<file path="config.mk">
export PLATFORM = asap7
export DESIGN_NAME = debug_display_scanner
export DESIGN_NICKNAME = d
export VERILOG_FILES = /design/src/rtl/debug_display_scanner.sv
export SDC_FILE = /design/constraint.sdc
export NUM_CORES = 1
export LEC_CHECK = 0
export BUFFER_PORTS_ARGS = -buffer_cell BUFx2_ASAP7_75t_R
export CORE_ASPECT_RATIO = 0.7
export CORE_MARGIN = 1.2
export CORE_UTILIZATION = 53
export CORNER = TC
export CTS_CLUSTER_DIAMETER = 15
export CTS_CLUSTER_SIZE = 14
export DETAILED_ROUTE_END_ITERATION = 8
export GPL_TIMING_DRIVEN = 0
export PLACE_DENSITY = 0.87
export SLEW_MARGIN = 30
export SYNTH_ARGS = -nofsm -noshare
export SYNTH_HDL_FRONTEND = slang
export SYNTH_SLANG_ARGS = --single-unit
</file>
<file path="constraint.sdc">
# times in ps, capacitances in fF
create_clock -name clk -period 570 [get_ports clk]
set_input_delay 57 -clock clk [delete_from_list [all_inputs] [get_ports clk]]
set_output_delay 57 -clock clk [all_outputs]
set_load 2 [all_outputs]
</file>
<file path="src/rtl/debug_display_scanner.sv">
// Multiplexed 7-segment hex viewer for NUM_CH debug channels, paged by a debounced push button.
// Optional freeze/hold behaviour is compiled in with `define DISP_FREEZE_EN.
module debug_display_scanner #(
  parameter int DATA_WIDTH   = 32,
  parameter int NUM_CH       = 4,
  parameter int NUM_DIGITS   = DATA_WIDTH/4,
  parameter int SCAN_DIV     = 50000,
  parameter int DEBOUNCE_CYC = 500000
) (
  input  logic                         clk,
  input  logic                         rst,
  input  logic [NUM_CH*DATA_WIDTH-1:0] ch_data,
  input  logic                         btn_next,
  input  logic                         freeze,
  output logic [6:0]                   seg_n,
  output logic [NUM_DIGITS-1:0]        dig_en_n,
  output logic [$clog2(NUM_CH)-1:0]    page
);

  localparam int PW = $clog2(NUM_CH);
  localparam int IW = (NUM_DIGITS > 1) ? $clog2(NUM_DIGITS) : 1;
  localparam int CW = $clog2(SCAN_DIV);
  localparam int DW = $clog2(DEBOUNCE_CYC + 1);

  localparam logic [CW-1:0] SCAN_LAST = CW'(SCAN_DIV - 1);
  localparam logic [IW-1:0] IDX_LAST  = IW'(NUM_DIGITS - 1);
  localparam logic [PW-1:0] PAGE_LAST = PW'(NUM_CH - 1);
  localparam logic [DW-1:0] DB_LAST   = DW'(DEBOUNCE_CYC - 1);

  logic [NUM_CH-1:0][DATA_WIDTH-1:0] ch;
  assign ch = ch_data;

  logic                  frz;
`ifdef DISP_FREEZE_EN
  assign frz = freeze;
`else
  logic unused_freeze;
  assign unused_freeze = freeze;
  assign frz           = 1'b0;
`endif

  logic [CW-1:0]         cnt_q,   cnt_d;
  logic [IW-1:0]         idx_q,   idx_d;
  logic [PW-1:0]         page_q,  page_d;
  logic [DATA_WIDTH-1:0] disp_q,  disp_d;
  logic [1:0]            sync_q;
  logic                  level_q, level_d;
  logic [DW-1:0]         dbc_q,   dbc_d;
  logic [6:0]            seg_q,   seg_d;
  logic [NUM_DIGITS-1:0] dig_q,   dig_d;

  logic       tick, synced, accept;
  logic [3:0] nib;

  function automatic logic [6:0] glyph(input logic [3:0] n);
    case (n)
      4'h0: glyph = 7'b1000000;
      4'h1: glyph = 7'b1111001;
      4'h2: glyph = 7'b0100100;
      4'h3: glyph = 7'b0110000;
      4'h4: glyph = 7'b0011001;
      4'h5: glyph = 7'b0010010;
      4'h6: glyph = 7'b0000010;
      4'h7: glyph = 7'b1111000;
      4'h8: glyph = 7'b0000000;
      4'h9: glyph = 7'b0010000;
      4'hA: glyph = 7'b0001000;
      4'hB: glyph = 7'b0000011;
      4'hC: glyph = 7'b1000110;
      4'hD: glyph = 7'b0100001;
      4'hE: glyph = 7'b0000110;
      default: glyph = 7'b0001110;
    endcase
  endfunction

  // Scan timing and frame capture; the load uses page_q, i.e. the pre-increment page.
  always_comb begin
    tick   = (cnt_q == SCAN_LAST);
    cnt_d  = tick ? '0 : cnt_q + 1'b1;
    idx_d  = idx_q;
    disp_d = disp_q;
    if (tick) begin
      idx_d = (idx_q == IDX_LAST) ? '0 : idx_q + 1'b1;
      if (idx_q == IDX_LAST && !frz)
        disp_d = ch[page_q];
    end
  end

  // Debounce: a level differing from the accepted one must persist DEBOUNCE_CYC samples.
  always_comb begin
    synced  = sync_q[1];
    accept  = 1'b0;
    level_d = level_q;
    dbc_d   = '0;
    if (synced != level_q) begin
      if (dbc_q == DB_LAST) begin
        accept  = 1'b1;
        level_d = synced;
      end else begin
        dbc_d = dbc_q + 1'b1;
      end
    end
    page_d = page_q;
    if (accept && synced && !frz)
      page_d = (page_q == PAGE_LAST) ? '0 : page_q + 1'b1;
  end

  // Segment and digit enables are computed from next-state so both land together.
  always_comb begin
    nib   = disp_d[{idx_d, 2'b00} +: 4];
    seg_d = seg_q;
    dig_d = dig_q;
    if (tick) begin
      seg_d = glyph(nib);
      dig_d = ~(NUM_DIGITS'(1) << idx_d);
    end
  end

  always_ff @(posedge clk or posedge rst) begin
    if (rst) begin
      cnt_q   <= '0;
      idx_q   <= IDX_LAST;
      page_q  <= '0;
      disp_q  <= '0;
      sync_q  <= '0;
      level_q <= 1'b0;
      dbc_q   <= '0;
      seg_q   <= '1;
      dig_q   <= '1;
    end else begin
      cnt_q   <= cnt_d;
      idx_q   <= idx_d;
      page_q  <= page_d;
      disp_q  <= disp_d;
      sync_q  <= {sync_q[0], btn_next};
      level_q <= level_d;
      dbc_q   <= dbc_d;
      seg_q   <= seg_d;
      dig_q   <= dig_d;
    end
  end

  assign seg_n    = seg_q;
  assign dig_en_n = dig_q;
  assign page     = page_q;

endmodule

</file>
==> results.cfg, run 1 <==
[drt]
first_pass_iters = 4
drtIter0Drc = 207
dr_total_vias = 8096
wl_per_cell_microns = 2.13
via_per_inst = 7.43
route.final.wire_length_mm = 2.32
remaining_drc_errors = 0
ant_nets = 0

[cells_and_area]
final_nets = 1135
n_antenna_cell = 0
area_growth_pct = 20.6
drive_above_1_share = 0.417
fin_area_sq_um = 116
finalNonFillerCells = 1090

[setup_path]
crit_top_cell = INVx1
worst_setup_path_end_kind = register
max_stage_delay_ps = 81
slowest_stage = DFFASRHQNx1
worstPathRequired_ps = 621
crit_type = reg -> reg
critPathLaunchType = register
cp_num_buf_inv = 2
cp_top_family = simple AND/OR/NAND/NOR gates
critPathMaxFanout = 10
crit_arrival_ps = 571
crit_chain = OR4x2, NOR3x1, AND3x1, XNOR2x2, INVx1, AOI211x1, MAJx2, INVx1, AO221x1, OA21x2

[cts]
clock_path_buffers = 2
insertion_delay_ps = 68
cts_buffers = 9
clock-sinks = 90
htreeDepth = 3
cts_root_buffer = BUFx4
cts_tree = built
cts_setup_buffers = 0
cts.clk_slew.worst_paths_ps = 28

[job]
cap_violations = 0

[synth]
synth.avg_cell_area_sq_um = 0.128
synth_area_leaders = DFFASRHQNx1 (35%), OA211x2 (12%), NAND2x1 (8.9%)
synth.distinct_cells = 40
ys_seq_elements = 90
synth_top_area_share = 0.354
synthFlopType = DFFASRHQNx1
syn-cell-area_sq_um = 96.4
synth_area_leader_cell = DFFASRHQNx1
async_flop_share = 1.00
synthCells = 751
ys_warn_count = 1
yosysSeqAreaShare = 0.354
synth_commonest_cells = INVx1 (114), NAND2x1 (98), OA211x2 (97), DFFASRHQNx1 (90), OA21x2 (49)
synth_most_common_cell = INVx1

[placement]
port_buffers = 147
pre_cts_slack_ps = 66.2
dp.cells = 1071
hpwl_mm = 1.86
placed_cell_area_sq_um = 114
gp_congestion = 0.588

[sta]
fin_ws_ps = 49.8
period_minus_slack_ps = 520
tns_ps = 0
min_period_over_period = 0.913
slew_headroom = 0.569
maxSlewViolCount = 0
finalClockSkew_ps = 4.87
setup_viol = 0
rsz0062_at_grt = false
worstMarginPinSlew_ps = 138
finalHoldViolCount = 0
clock.fmax_mhz = 1920

[die]
die_w_microns = 18.5
coreArea_sq_um = 178
num_rows = 41
die_area_sq_um = 253
ioPinCount = 149
chipHeight_microns = 13.7
start_util = 0.543

[power_and_ir_drop]
ir_worst_vdd_uv = 1590
p_sw_frac = 0.335
p_comb_frac = 0.152
p_leak_nw = 102
power.switching_uw = 89.1
pwr-share-clk = 0.391
p_per_area_nw_per_um2 = 2290
pwr-share-seq = 0.457
p_int_uw = 177

[outcome]
run_status = finished clean

[global_routing]
grt_pass1_vias = 7407
grt_max_degree = 42
track_usage = 0.110
grt-ovfl-total = 0
grt_pass1_wl_mm = 3.63

[hold_path]
hold_path_class = in -> async
[flip-flops by register name, indices dropped and copies added, names as in the netlist]
signal	count
cnt_q	16
dbc_q	19
dig_en_n	8
disp_q	32
idx_q	3
level_q	1
page	2
seg_n	7
sync_q	2
[final cells by class]
type / instances / area, sq um
Timing Repair Buffer: 152 / 11.8
Clock buffer: 9 / 0.919
Inverter: 115 / 5.09
Buffer: 55 / 4.56
Multi-Input combinational cell: 490 / 52.6
Tap cell: 82 / 2.39
Tie cell: 90 / 3.94
Clock inverter: 7 / 0.846
Sequential cell: 90 / 34.1
Fill cell: 948 / 61.3
[timing repair]
| item | 4_1_cts | 5_1_grt |
|---|---|---|
| endpoints found under the setup margin | 0 | 0 |
| hold buffers | 2 | 1 |
| gates resized for setup | 0 | 0 |
| hold endpoints to repair | 16 | 1 |
[cell usage in the layout, fill, tap and decap left out, types with 3 or more instances in the layout]
cell and instances:
OR5x1 4, AO21x1 10, BUFx6f 3, AND2x2 15
AOI21x1 34, AO32x1 3, OAI21x1 14, AND4x1 6
TIEHIx1 90, INVx1 113, AOI211x1 5, NOR3x1 4
DFFASRHQNx1 90, OR4x1 16, OA21x2 49, AOI221x1 6
BUFx4 10, OR2x2 10, NAND2x1 98, XOR2x2 9
NOR2x1 13, AND3x1 26, OR3x1 33, OA211x2 97
AOI22x1 3, AO221x1 10, XNOR2x2 8, INVx4 5
AND5x1 8, BUFx3 8, BUFx2 192
[worst min-delay path: cells and delay by family]
kind | cells | cell delay (ps)
buf+inv | 3 | 54
[power by group through the flow]
stage	clock [mW]	sequential (mW)	combinational, mW
6_report	0.104	0.121	0.0404
5_1_grt	0.111	0.121	0.0427
4_1_cts	0.105	0.121	0.0400
3_5_place_dp	0	0.126	0.0397
3_3_place_gp	0	0.126	0.0372
2_1_floorplan	0	0.126	0.0194
[through the flow]
| step | hold WS [ps] | util | power [mW] |
|---|---|---|---|
| floorplan | 46.6 | - | 0.145 |
| detailed placement | 47.8 | 0.644 | 0.165 |
| finish | 9.64 | 0.655 | 0.266 |
| global route | 6.68 | 0.655 | 0.275 |
| CTS | 0.469 | 0.655 | 0.266 |
| global placement | 46.9 | 0.639 | 0.163 |
[worst paths after layout]
path	start	end	slack [ps]	cells past startpoint
max	cnt_q[0]$_DFF_PP0_	seg_n[5]$_DFFE_PP1P_	50	10
min	rst	dbc_q[11]$_DFF_PP0_	10	3
max reg2reg	cnt_q[0]$_DFF_PP0_	seg_n[5]$_DFFE_PP1P_	50	10
min reg2reg	sync_q[0]$_DFF_PP0_	sync_q[1]$_DFF_PP0_	46	1
max in group asynchronous	rst	seg_n[1]$_DFFE_PP1P_	465	4
min in group clk	btn_next	sync_q[0]$_DFF_PP0_	19	3
[cell families (layout without fill, tap and decap cells)]
| kind of cell | count (synthesis) | in the layout | synth area share |
|---|---|---|---|
| adders and majority gates | 1 | 1 | 0.00136 |
| other | 1 | 90 | 0.000454 |
| and+or+nand+nor | 235 | 235 | 0.224 |
| DFF | 90 | 90 | 0.354 |
| AOI/OAI and AO/OA | 237 | 237 | 0.292 |
| buffers and inverters | 170 | 338 | 0.0997 |
| xor gates and xnor gates | 17 | 17 | 0.0283 |
[per-layer routing]
layer,track usage,routed length (microns)
M7,0,0
M6,0,0
M5,0.0257,66
M4,0.0645,439
M3,0.192,1000
M2,0.262,814
(Power assumes the default switching activity.)
==> run 2: changes to the inputs <==
Settings changed: REMOVE_ABC_BUFFERS from default to 1.
==> run 2 against run 1 <==
  * Clock-buffer cell count increased by 3
  * Critical endpoint is now seg_n[3]$_DFFE_PP1P_
  * Flip-flop and latch count unchanged
  * Combinational power decreased by 2%
  * Final area increased by 0.58%
  * Largest power group is now the clock network
  * Power increased by 8.1%
==> results.cfg, run 2 (synthesized netlist as in run 1, its figures left out) <==
[outcome]
run_status = finished clean

[setup_path]
slowest_stage = DFFASRHQNx1
critPathMaxFanout = 28
critPathLaunchType = register
crit_chain = OR4x2, NOR3x2, AND3x1, XNOR2x2, INVx1, AO211x2, XNOR2x2, AO21x1, OA211x2, AO21x2
worstReg2RegStart = cnt_q[0]$_DFF_PP0_
cp_num_buf_inv = 1
critical_path_depth = 10
r2r-end = seg_n[3]$_DFFE_PP1P_
worstPathRequired_ps = 635
max_stage_delay_ps = 81
crit_type = reg -> reg
cp_top_family = simple AND/OR/NAND/NOR gates
reg2reg_depth = 10
crit_arrival_ps = 611
reg2reg_slack_ps = 24
worst_setup_path_end_kind = register
crit_top_cell = XNOR2x2

[die]
die_w_microns = 18.5
num_rows = 41
ioPinCount = 149
die_area_sq_um = 253
start_util = 0.543
coreArea_sq_um = 178
chipHeight_microns = 13.7

[cells_and_area]
postLayoutCoreUtil = 0.659
ff_latch_area_sq_um = 34.1
drive_above_1_share = 0.409
top_register = disp_q
final_cell_mix = BUFx2 (150), INVx1 (111), NAND2x1 (98)
n_antenna_cell = 0
final_nets = 1112
final_common_cell = BUFx2
reg_top3 = disp_q x32, dbc_q x19, cnt_q x16
area_growth_pct = 21.3
multiInputGateArea_sq_um = 53.1
largest_reg_flops = 32
fin_area_sq_um = 117
fillers = 877

[sta]
maxSlewViolCount = 0
rsz0062_at_grt = false
finalClockSkew_ps = 5.25
clock.fmax_mhz = 1830
setup_viol = 0
finalHoldViolCount = 0
tns_ps = 0
period_minus_slack_ps = 546
min_period_over_period = 0.958
worstMarginPinSlew_ps = 149
slew_headroom = 0.534

[global_routing]
grt_pass1_wl_mm = 3.36
use_m2 = 0.241
grt-ovfl-total = 0
track_usage = 0.0985
grtUsagem3 = 0.175
grt_max_degree = 39
gr-max-usage-layer = M2
grtUsagem4 = 0.0427
grt_pass1_vias = 7144

[placement]
port_buffers = 147
gp_congestion = 0.567
hpwl_mm = 1.60
placed_cell_area_sq_um = 113

[cts]
cts_tree = built
htreeDepth = 3
clock-sinks = 90
cts.clk_slew.worst_paths_ps = 30
cts_root_buffer = BUFx4
insertion_delay_ps = 68
cts_buffers = 9
clock_path_buffers = 2

[drt]
via_per_inst = 7.34
remaining_drc_errors = 0
wl_per_cell_microns = 1.98
ant_nets = 0
route.final.wire_length_mm = 2.11
first_pass_iters = 5
dr_total_vias = 7833
drtIter0Drc = 253

[hold_path]
hold_path_class = in -> async

[job]
cap_violations = 0

[power_and_ir_drop]
p_leak_nw = 105
ir_worst_vdd_uv = 1300
p_per_area_nw_per_um2 = 2460
==> run 2: changes by cell type in the layout (fill, tap and decap cells not counted), sizes merged <==
cell / previous run / this run
BUF: 216 / 196
INV: 121 / 118
==> run 2: worst max-delay path by stage <==
| stage | startpoint | to | slack (ps) |
|---|---|---|---|
| global placement | page[0]$_DFFE_PP0P_ | seg_n[3]$_DFFE_PP1P_ | -358 |
| detailed placement | page[1]$_DFFE_PP0P_ | seg_n[0]$_DFFE_PP1P_ | -107 |
| CTS | cnt_q[0]$_DFF_PP0_ | seg_n[5]$_DFFE_PP1P_ | 11 |
| global route | cnt_q[0]$_DFF_PP0_ | seg_n[3]$_DFFE_PP1P_ | 12 |
| finish | cnt_q[0]$_DFF_PP0_ | seg_n[3]$_DFFE_PP1P_ | 24 |
| floorplan | page[0]$_DFFE_PP0P_ | seg_n[3]$_DFFE_PP1P_ | -261 |
==> run 2: worst register-to-register path: cells and delay by family (launching register included) <==
kind | cells | stage delay, ps
flops | 1 | 81
simple gates | 3 | 201
xor+xnor | 2 | 94
compound gates | 4 | 139
buf+inv | 1 | 30
==> run 2: area by class of cell <==
type / instances / area share
tie: 90 / 0.0337
sequential: 90 / 0.292
multi-input combinational: 490 / 0.454
inverter: 115 / 0.0438
tap: 82 / 0.0204
clock inverter: 4 / 0.00573
clock buffer: 12 / 0.0131
timing repair buffer: 184 / 0.138
==> run 2: repair_timing <==
item	in CTS	in global routing
hold buffers	2	1
setup buffers	5	4
pin swaps	1	2
cloned	0	0
endpoints found under the hold margin	13	1
resized for setup	5	0
setup endpoints to repair	7	7
==> run 2: routing by layer <==
metal / routed length, microns / share of wire
M2: 707 / 0.33
M3: 934 / 0.44
M4: 385 / 0.18
M5: 84 / 0.040
M6: 0 / 0
M7: 0 / 0
==> run 2: power breakdown <==
group	switching [mW]	internal, mW
Clock	0.0708	0.0556
Combinational	0.0188	0.0206
Sequential	0.000820	0.121
==> run 2: through the flow <==
step / cells / worst slack [ps] / power, mW / hold WS, ps
2_1_floorplan: 785 / -261 / 0.145 / 46.6
3_3_place_gp: 1014 / -358 / 0.163 / 47.9
3_5_place_dp: 1039 / -107 / 0.165 / 48.2
4_1_cts: 1062 / 11.3 / 0.287 / 2.96
5_1_grt: 1067 / 11.6 / 0.295 / 8.75
6_report: 1067 / 23.8 / 0.287 / 9.01
==> run 3: changes to the inputs <==
Settings changed: CELL_PAD_IN_SITES_DETAIL_PLACEMENT from default to 1, CELL_PAD_IN_SITES_GLOBAL_PLACEMENT from default to 1, CORE_MARGIN 1.2 to default, CORE_UTILIZATION 53 to 44, PLACE_DENSITY 0.87 to 0.91.
==> run 3 against run 2 <==
  * Die area rose by 12%
  * Flip-flop and latch count did not move
  * Routed wire length up 9.1%
  * Clock-buffer cell count did not move
  * Final area fell by 0.24%
  * Sequential power barely moved
  * Non-clock buffer count shrank 1
==> results.cfg, run 3 (synthesized netlist as in run 1, its figures left out) <==
[outcome]
run_status = finished clean

[sta]
maxSlewViolCount = 0
fin_ws_ps = 23.8
hold_slack_ps = 5.06
worstMarginPinSlew_ps = 159
min_period_over_period = 0.958
finalClockSkew_ps = 5.12
setup_viol = 0
clock.fmax_mhz = 1830
rsz0062_at_grt = false
slew_headroom = 0.503
period_minus_slack_ps = 546
finalHoldViolCount = 0
tns_ps = 0

[setup_path]
critPathLaunchType = register
worst_setup_path_end_kind = register
reg2reg_depth = 11
r2r-end = seg_n[3]$_DFFE_PP1P_
critPathMaxFanout = 28
worstReg2RegStart = cnt_q[0]$_DFF_PP0_
worstPathRequired_ps = 636
crit_arrival_ps = 612
reg2reg_slack_ps = 24
crit_type = reg -> reg

[cts]
cts_tree = built
htreeDepth = 3
clock-sinks = 90
clock_path_buffers = 2
cts_buffers = 9
cts_root_buffer = BUFx4
cts.clk_slew.worst_paths_ps = 28
insertion_delay_ps = 67

[cells_and_area]
largest_reg_flops = 32
fin_area_sq_um = 117
final_cell_mix = BUFx2 (150), INVx1 (111), NAND2x1 (98)
n_antenna_cell = 0
area_growth_pct = 21.1
postLayoutCoreUtil = 0.544
multiInputGateArea_sq_um = 53.1
fillers = 1536
drive_above_1_share = 0.409
final_nets = 1111
top_register = disp_q
ff_latch_area_sq_um = 34.1
final_common_cell = BUFx2
reg_top3 = disp_q x32, dbc_q x19, cnt_q x16

[power_and_ir_drop]
p_per_area_nw_per_um2 = 2320
pwr-share-seq = 0.448
ir_worst_vdd_uv = 969
p_int_uw = 186
p_comb_frac = 0.147
power.switching_uw = 84.4
p_sw_frac = 0.312
p_leak_nw = 105
pwr-share-clk = 0.404

[die]
chipHeight_microns = 14.4
start_util = 0.449
coreArea_sq_um = 215
die_area_sq_um = 283
ioPinCount = 149
num_rows = 45
die_w_microns = 19.7

[hold_path]
hold_depth = 2
hold_path_class = in -> reg
hold_start = btn_next
hold_path_end = sync_q[0]$_DFF_PP0_

[drt]
drtIter0Drc = 276
ant_nets = 0
drt-m2-wl_microns = 834
first_pass_iters = 4
wl_m4_microns = 322
route.final.wire_length_mm = 2.31
remaining_drc_errors = 0
wl_per_cell_microns = 2.15
via_per_inst = 7.36
dr_total_vias = 7896
dr_wl_m3_mm = 1.08

[global_routing]
grt_pass1_wl_mm = 3.71
grt-ovfl-total = 0
grt_max_degree = 41
track_usage = 0.0998
grt_pass1_vias = 7643

[placement]
placed_cell_area_sq_um = 113
pre_cts_slack_ps = -123
gp_congestion = 0.558
hpwl_mm = 1.71
port_buffers = 147

[job]
cap_violations = 0
[run 3: layout make-up]
cell class                 instances  share of cell area
clock buffer                      12              0.0115
timing repair buffer             183               0.139
multi-input combinational        490               0.455
inverter                         115              0.0439
sequential                        90               0.292
tap                               90              0.0225
clock inverter                     3             0.00250
tie                               90              0.0337
[run 3: how the worst max path moves through the flow]
stage,start,to,cells after the start
CTS,cnt_q[8]$_DFF_PP0_,seg_n[3]$_DFFE_PP1P_,11
floorplan,page[0]$_DFFE_PP0P_,seg_n[3]$_DFFE_PP1P_,9
detailed placement,page[1]$_DFFE_PP0P_,seg_n[0]$_DFFE_PP1P_,10
global placement,page[0]$_DFFE_PP0P_,seg_n[0]$_DFFE_PP1P_,9
global route,page[0]$_DFFE_PP0P_,seg_n[3]$_DFFE_PP1P_,17
finish,cnt_q[0]$_DFF_PP0_,seg_n[3]$_DFFE_PP1P_,11
[run 3: through the flow]
step / cells / power [mW]
2_1_floorplan: 785 / 0.145
3_3_place_gp: 1022 / 0.163
3_5_place_dp: 1046 / 0.165
4_1_cts: 1070 / 0.271
5_1_grt: 1073 / 0.280
6_report: 1073 / 0.271
[run 3: critical path: stages, from the launching register on]
cell,delay (ps)
DFFASRHQNx1,81
OR4x2,82
NOR3x2,65
AND3x1,53
XNOR2x2,52
OA211x2,43
AOI211x1,19
BUFx6f,25
XNOR2x2,36
AO21x1,19
OA211x2,35
AO21x2,26
[run 3: per-layer routing]
layer  global-route usage  vias to the layer above  share of wire
M2                  0.231                     4307           0.36
M7                      0                        -              0
M4                 0.0461                       80           0.14
M5                 0.0217                        0          0.030
M3                  0.191                      528           0.47
M1                      -                     2981              -
M6                      0                        0              0
[run 3: power groups by stage]
stage / registers (mW) / logic, mW / clock network [mW]
after floorplan: 0.126 / 0.0192 / 0
after global placement: 0.126 / 0.0367 / 0
after detailed placement: 0.126 / 0.0395 / 0
after CTS: 0.122 / 0.0398 / 0.110
after global routing: 0.121 / 0.0426 / 0.116
final: 0.122 / 0.0399 / 0.109
[run 3: what timing repair did]
action / 4_1_cts / 5_1_grt
endpoints found under the hold margin: 14 / 0
resized for setup: 4 / 2
gates cloned: 0 / 0
setup buffers: 7 / 3
setup endpoints to repair: 7 / 2
hold buffers: 2 / 0
